### src/rtl/processor_mc.sv
// Multi-cycle RV32I-subset core: FETCH/EXEC/MEM/WB sequencing with valid/ready fetch,
// req/ack data memory, BNE, immediate logic ops, illegal-opcode flag and retire counter.
module processor_mc #(
    parameter int              XLEN       = 32,
    parameter int              ADDR_WIDTH = 4,
    parameter int              NUM_REGS   = 32,
    parameter int              PC_STEP    = 1,
    parameter logic [XLEN-1:0] RESET_PC   = '0
) (
    input  logic                  clock,
    input  logic                  rst,
    input  logic                  instr_valid,
    output logic                  instr_ready,
    input  logic [31:0]           instruction,
    output logic [XLEN-1:0]       current_PC,
    output logic                  mem_req,
    output logic                  mem_we,
    input  logic                  mem_ack,
    output logic [ADDR_WIDTH-1:0] address,
    output logic [XLEN-1:0]       mem_write_data,
    input  logic [XLEN-1:0]       mem_read_data,
    output logic                  illegal,
    output logic [31:0]           retired
);

    localparam int RW = (NUM_REGS > 1) ? $clog2(NUM_REGS) : 1;

    localparam logic [6:0] OP_R  = 7'b0110011;
    localparam logic [6:0] OP_I  = 7'b0010011;
    localparam logic [6:0] OP_LD = 7'b0000011;
    localparam logic [6:0] OP_ST = 7'b0100011;
    localparam logic [6:0] OP_BR = 7'b1100011;

    typedef enum logic [1:0] {S_FETCH, S_EXEC, S_MEM, S_WB} state_t;

    state_t                  state_q;
    logic [31:0]             ir_q;
    logic [XLEN-1:0]         pc_q;
    logic [XLEN-1:0]         alu_q;
    logic [XLEN-1:0]         ld_q;
    logic                    taken_q;
    logic                    wen_q;
    logic                    load_q;
    logic                    illegal_q;
    logic [31:0]             retired_q;
    logic                    mem_req_q;
    logic                    mem_we_q;
    logic [ADDR_WIDTH-1:0]   addr_q;
    logic [XLEN-1:0]         wdata_q;
    logic [XLEN-1:0]         regs_q [NUM_REGS];

    logic [6:0]              opcode;
    logic [2:0]              funct3;
    logic [RW-1:0]           rd;
    logic [RW-1:0]           rs1;
    logic [RW-1:0]           rs2;
    logic [XLEN-1:0]         rs1_val;
    logic [XLEN-1:0]         rs2_val;
    logic signed [XLEN-1:0]  imm_i;
    logic signed [XLEN-1:0]  imm_s;
    logic signed [XLEN-1:0]  imm_b;
    logic signed [XLEN-1:0]  b_off;
    logic [XLEN-1:0]         alu_d;
    logic                    taken_d;
    logic [XLEN-1:0]         pc_d;

    function automatic logic is_legal(input logic [31:0] ins);
        logic [6:0] op;
        logic [2:0] f3;
        logic [6:0] f7;
        op = ins[6:0];
        f3 = ins[14:12];
        f7 = ins[31:25];
        case (op)
            OP_R:         is_legal = (f3 == 3'b000 && (f7 == 7'h00 || f7 == 7'h20)) ||
                                     ((f3 == 3'b111 || f3 == 3'b110) && f7 == 7'h00);
            OP_I:         is_legal = (f3 == 3'b000 || f3 == 3'b111 || f3 == 3'b110);
            OP_LD, OP_ST: is_legal = (f3 == 3'b010);
            OP_BR:        is_legal = (f3 == 3'b000 || f3 == 3'b001);
            default:      is_legal = 1'b0;
        endcase
    endfunction

    assign opcode  = ir_q[6:0];
    assign funct3  = ir_q[14:12];
    assign rd      = ir_q[7 +: RW];
    assign rs1     = ir_q[15 +: RW];
    assign rs2     = ir_q[20 +: RW];
    assign rs1_val = regs_q[rs1];
    assign rs2_val = regs_q[rs2];

    assign imm_i = {{(XLEN-12){ir_q[31]}}, ir_q[31:20]};
    assign imm_s = {{(XLEN-12){ir_q[31]}}, ir_q[31:25], ir_q[11:7]};
    assign imm_b = {{(XLEN-13){ir_q[31]}}, ir_q[31], ir_q[7], ir_q[30:25], ir_q[11:8], 1'b0};
    // Word-indexed PCs count instructions, so the byte offset is scaled down by 4.
    assign b_off = (PC_STEP == 4) ? imm_b : (imm_b >>> 2);

    always_comb begin
        alu_d   = '0;
        taken_d = 1'b0;
        case (opcode)
            OP_R: begin
                case (funct3)
                    3'b000:  alu_d = ir_q[30] ? (rs1_val - rs2_val) : (rs1_val + rs2_val);
                    3'b111:  alu_d = rs1_val & rs2_val;
                    3'b110:  alu_d = rs1_val | rs2_val;
                    default: alu_d = '0;
                endcase
            end
            OP_I: begin
                case (funct3)
                    3'b000:  alu_d = rs1_val + $unsigned(imm_i);
                    3'b111:  alu_d = rs1_val & $unsigned(imm_i);
                    3'b110:  alu_d = rs1_val | $unsigned(imm_i);
                    default: alu_d = '0;
                endcase
            end
            OP_LD:   alu_d = rs1_val + $unsigned(imm_i);
            OP_ST:   alu_d = rs1_val + $unsigned(imm_s);
            OP_BR:   taken_d = funct3[0] ? (rs1_val != rs2_val) : (rs1_val == rs2_val);
            default: alu_d = '0;
        endcase
    end

    assign pc_d = taken_q ? (pc_q + $unsigned(b_off)) : (pc_q + XLEN'(PC_STEP));

    always_ff @(posedge clock or negedge rst) begin
        if (!rst) begin
            state_q   <= S_FETCH;
            ir_q      <= '0;
            pc_q      <= RESET_PC;
            alu_q     <= '0;
            ld_q      <= '0;
            taken_q   <= 1'b0;
            wen_q     <= 1'b0;
            load_q    <= 1'b0;
            illegal_q <= 1'b0;
            retired_q <= '0;
            mem_req_q <= 1'b0;
            mem_we_q  <= 1'b0;
            addr_q    <= '0;
            wdata_q   <= '0;
            for (int i = 0; i < NUM_REGS; i++) begin
                regs_q[i] <= '0;
            end
        end else begin
            illegal_q <= 1'b0;
            case (state_q)
                S_FETCH: begin
                    if (instr_valid) begin
                        ir_q      <= instruction;
                        illegal_q <= !is_legal(instruction);
                        state_q   <= S_EXEC;
                    end
                end
                S_EXEC: begin
                    // illegal_q still holds this instruction's decode verdict here.
                    alu_q   <= alu_d;
                    taken_q <= taken_d && !illegal_q;
                    load_q  <= (opcode == OP_LD);
                    wen_q   <= !illegal_q && (rd != '0) &&
                               (opcode == OP_R || opcode == OP_I || opcode == OP_LD);
                    if (!illegal_q && (opcode == OP_LD || opcode == OP_ST)) begin
                        mem_req_q <= 1'b1;
                        mem_we_q  <= (opcode == OP_ST);
                        addr_q    <= alu_d[ADDR_WIDTH-1:0];
                        wdata_q   <= rs2_val;
                        state_q   <= S_MEM;
                    end else begin
                        state_q   <= S_WB;
                    end
                end
                S_MEM: begin
                    if (mem_ack) begin
                        mem_req_q <= 1'b0;
                        if (!mem_we_q) begin
                            ld_q <= mem_read_data;
                        end
                        state_q   <= S_WB;
                    end
                end
                S_WB: begin
                    if (wen_q) begin
                        regs_q[rd] <= load_q ? ld_q : alu_q;
                    end
                    pc_q      <= pc_d;
                    retired_q <= retired_q + 32'd1;
                    state_q   <= S_FETCH;
                end
                default: state_q <= S_FETCH;
            endcase
        end
    end

    // Gated with rst so ready drops the moment reset is asserted.
    assign instr_ready    = (state_q == S_FETCH) && rst;
    assign current_PC     = pc_q;
    assign mem_req        = mem_req_q;
    assign mem_we         = mem_we_q;
    assign address        = addr_q;
    assign mem_write_data = wdata_q;
    assign illegal        = illegal_q;
    assign retired        = retired_q;

endmodule
### config.mk
export PLATFORM = asap7
export DESIGN_NAME = processor_mc
export DESIGN_NICKNAME = d
export VERILOG_FILES = /design/src/rtl/processor_mc.sv
export SDC_FILE = /design/constraint.sdc
export NUM_CORES = 2
export LEC_CHECK = 0
export BUFFER_PORTS_ARGS = -buffer_cell BUFx2_ASAP7_75t_R
export CAP_MARGIN = 20
export CORE_UTILIZATION = 60
export CORNER = BC
export CTS_BUF_LIST = BUFx4_ASAP7_75t_R BUFx8_ASAP7_75t_R
export DETAILED_ROUTE_END_ITERATION = 12
export PLACE_DENSITY_LB_ADDON = 0.05
export SYNTH_ARGS = -nofsm -noshare
export SYNTH_HDL_FRONTEND = slang
export SYNTH_SLANG_ARGS = --single-unit
### constraint.sdc
# times in ps, capacitances in fF
create_clock -name clock -period 601 [get_ports clock]
set_input_delay 90.15 -clock clock [delete_from_list [all_inputs] [get_ports clock]]
set_output_delay 90.15 -clock clock [all_outputs]
set_load 2 [all_outputs]
==> results.md <==
* Status: finished, final reports clean
* Setup TNS at 0 ps
* # IOs at 172
* Synth warn at 1
* Final hold slack at 14.4 ps
* Worst-path clk slew at 14 ps
* Switch share at 49.0%
* Clk buf depth at 3
* Ant. Diodes at 0
* Global-route wire length before repair at 53600 um
* Yosys reg bits at 1228
* M4 wire len at 7720 um
* Mean Syn Cell Area at 0.130 um2
* Die Span Y at 47.1 um
* Post-CTS Resized at 0
* Core Footprint at 0.00202 mm2
* Overflow after GRT at 0
* Routed length on M2 at 11200 um
* Startpoint types: flip-flop
* Fin crit share at 96.1%
* Reg2Reg Setup Slack at 23 ps
* Port bufs at 171
* Drt total wl at 38400 um
* Vias in the first global route at 82800
* Crit path DAT at 650 ps
* Final-stage net count at 10500
* Yosys cell types at 43
* Die width at 47.1 um
* Fin. Hold Viols at 0
* Die Area at 0.00222 mm2
* CTS Sinks at 1228
* Total power at 20600 uW
* Register area share after synthesis at 38.1%
* Maximum vdd drop at 9320 uV
* Post-DRT Antenna Nets at 0
* Starting Density at 60.4%
* Fraction of layout cells with a size suffix above 1 at 24.4%
* Setup Skew at 8.02 ps
* Clk pwr share at 13.3%
* P_leak at 0.732 uW
* Worst slew pin tran at 294 ps
* WL/cell at 3.51 um
* Setup crit end kind: flip-flop
* Internal power at 10500 uW
* Sequential share of power at 12.4%
* CTS tree: built
* DPL Wire Length at 25400 um
* Core Rows at 166
* Worst path required time at 674 ps
* Combinational fraction of design power at 74.2%
* Sw power at 10100 uW
* Pwr/cell area at 15700 mW/mm2
* CP Max Fanout at 97
* DR vias at 99400
* H-tree levels at 4
* Total track usage at 20.0%
* DR pass1 iterations at 5
* GPL Wtd Cong at 0.664
* Most frequent cells in the layout: 1438 x AO21x1, 1234 x NOR2x1, 1228 x DFFASRHQNx1, 1228 x TIEHIx1, 1123 x NAND2x1
* Post-synthesis instance area at 0.00122 mm2
* # setup viols final at 0
* # DRC at 0
* Max-slew violation count at 0
* CTS Buf Count at 145
* Clock root buffer: BUFx8
* Maximum capacitance violations at 0
* Fin util at 64.9%
* Max Freq at 1730 MHz
* Syn Inst Count at 9409
* Worst hold-check path type: input port to flip-flop
* Commonest non-fill, non-tap cell in the layout: AO21x1
* Crit path time final at 578 ps
* Unrepaired setup endpoints after global routing: no
* M3 wire length at 18000 um
* Worst-Skew Late Latency at 89 ps
* WS Path Type: flip-flop to flip-flop
* DR vias/cell at 9.09
* Post-synthesis to final-layout area growth at 7.43%
* Largest net degree at the start of global routing at 106
* Initial DRC Count at 3401
* Relative slew slack at 8.27%
## power by group through the flow
stage,logic [uW],clock network (uW),registers (uW)
after global routing,15500,2840,2570
after CTS,14800,2730,2560
after floorplan,12400,0,2500
after detailed placement,14800,0,2600
final,15300,2740,2560
after global placement,14600,0,2600
## metrics by stage
| step | setup WS [ps] | instances | instance area, um2 |
|---|---|---|---|
| 2_1_floorplan | 88.9 | 10600 | 1280 |
| 3_3_place_gp | 62.5 | 10700 | 1270 |
| 3_5_place_dp | 55.6 | 10700 | 1270 |
| 4_1_cts | 50.4 | 10900 | 1310 |
| 5_1_grt | 26.1 | 10900 | 1310 |
| 6_report | 23.5 | 10900 | 1310 |
## final cells by class
cell class              instances  area (um2)
well taps                     416        12.1
inverters                     697        30.6
flip-flops and latches       1228         466
clock inverters                38        3.57
fillers                     11000         709
repair buffers                493        48.4
clock buffers                 220        35.9
multi-input cells            6616         662
tie cells                    1228        53.7
## kinds of logic after synthesis
logic type,Yosys count,synth area share (%)
AND/OR/NAND/NOR,3328,24.4
AO/OA/AOI/OAI,2995,26.2
buffers and inverters,1564,7.67
flip-flops,1228,38.1
XOR/XNOR,193,2.54
adder cells (fa/ha/maj),100,1.11
other,1,0.00358
## what timing repair did
action | in CTS | in global routing
hold buffers | 2 | 0
setup buffers | 0 | 1
hold endpoints to repair | 18 | 0
setup endpoints to repair | 0 | 1
## path summary, 6_finish.rpt
check                                startpoint                          to  cells after the start
min                           mem_read_data[22]        ld_q[22]$_DFFE_PN0P_                      2
min reg2reg                alu_q[7]$_DFFE_PN0P_        alu_q[7]$_DFFE_PN0P_                      1
min in group asynchronous                   rst  current_PC[23]$_DFFE_PN0P_                      2
max reg2reg                ir_q[21]$_DFFE_PN0P_       alu_q[28]$_DFFE_PN0P_                     16
max in group asynchronous                   rst     regs_q[123]$_DFFE_PN0P_                      4
max                        ir_q[21]$_DFFE_PN0P_       alu_q[28]$_DFFE_PN0P_                     16
## Yosys cell counts
master          n  area, um2
AO21x1       1438        126
NOR2x1       1237        108
DFFASRHQNx1  1228        466
NAND2x1      1123       98.2
OA211x2       901        105
BUFx2         865       63.1
INVx1         697       30.5
OR3x1         304       26.6
AND2x2        257       22.5
OA21x2        166       16.9
XNOR2x2       164       26.3
OR4x1         145       14.8
AO221x1       101       14.7
AND3x1         94       8.22
MAJx2          94       12.3
AO33x2         79       11.5
AOI21x1        75       8.75
OR2x2          56       4.90
AND4x1         49       5.00
OAI21x1        42       4.90
AO32x1         36       4.20
AOI211x1       31       5.42
AOI221x1       29       5.92
NOR3x1         29       4.65
XOR2x2         28       4.49
AO22x1         21       2.76
AOI22x1        17       2.48
AND5x1         13       1.52
OR5x1          13       1.52
AO31x2         12       2.80
OA31x2         12       2.62
OA22x2          9       1.31
AO211x2         8       1.87
NAND3x1         8       1.28
FAx1            6       1.22
OA33x2          6      0.875
OAI22x1         5      0.729
OA221x2         4      0.933
BUFx3           2      0.175
OA222x2         2      0.350
AO222x2         1      0.175
TIEHIx1         1     0.0437
XNOR2x1         1      0.175
## state kept, by name, indices dropped and copies added (netlist names), 2 cells and up
name,cells
retired,32
mem_write_data,32
address,4
ir_q,32
ld_q,32
alu_q,32
current_PC,32
regs_q,1024
state_q,2
## critical path, stage by stage (launching register included)
cell	delay, ps
DFFASRHQNx1	52
BUFx6f	24
BUFx6f	22
NAND2x1	42
OA211x2	25
OR3x1	13
AO33x2	24
AOI221x1	39
AND2x2	35
MAJx2	22
AO21x1	22
AO32x1	33
OR4x1	28
OA211x2	28
XNOR2x2	20
AO32x1	19
AO22x1	17
## routing by layer
layer  track usage [%]  vias up  share of wire, %
M1                   -    33100                 -
M2                45.9    54700                29
M3                39.5    10500                47
M4                8.73     1054                20
M5                4.55       40               3.6
M6                   0        0              0.12
M7                   0        -                 0
(Power assumes the default switching activity.)
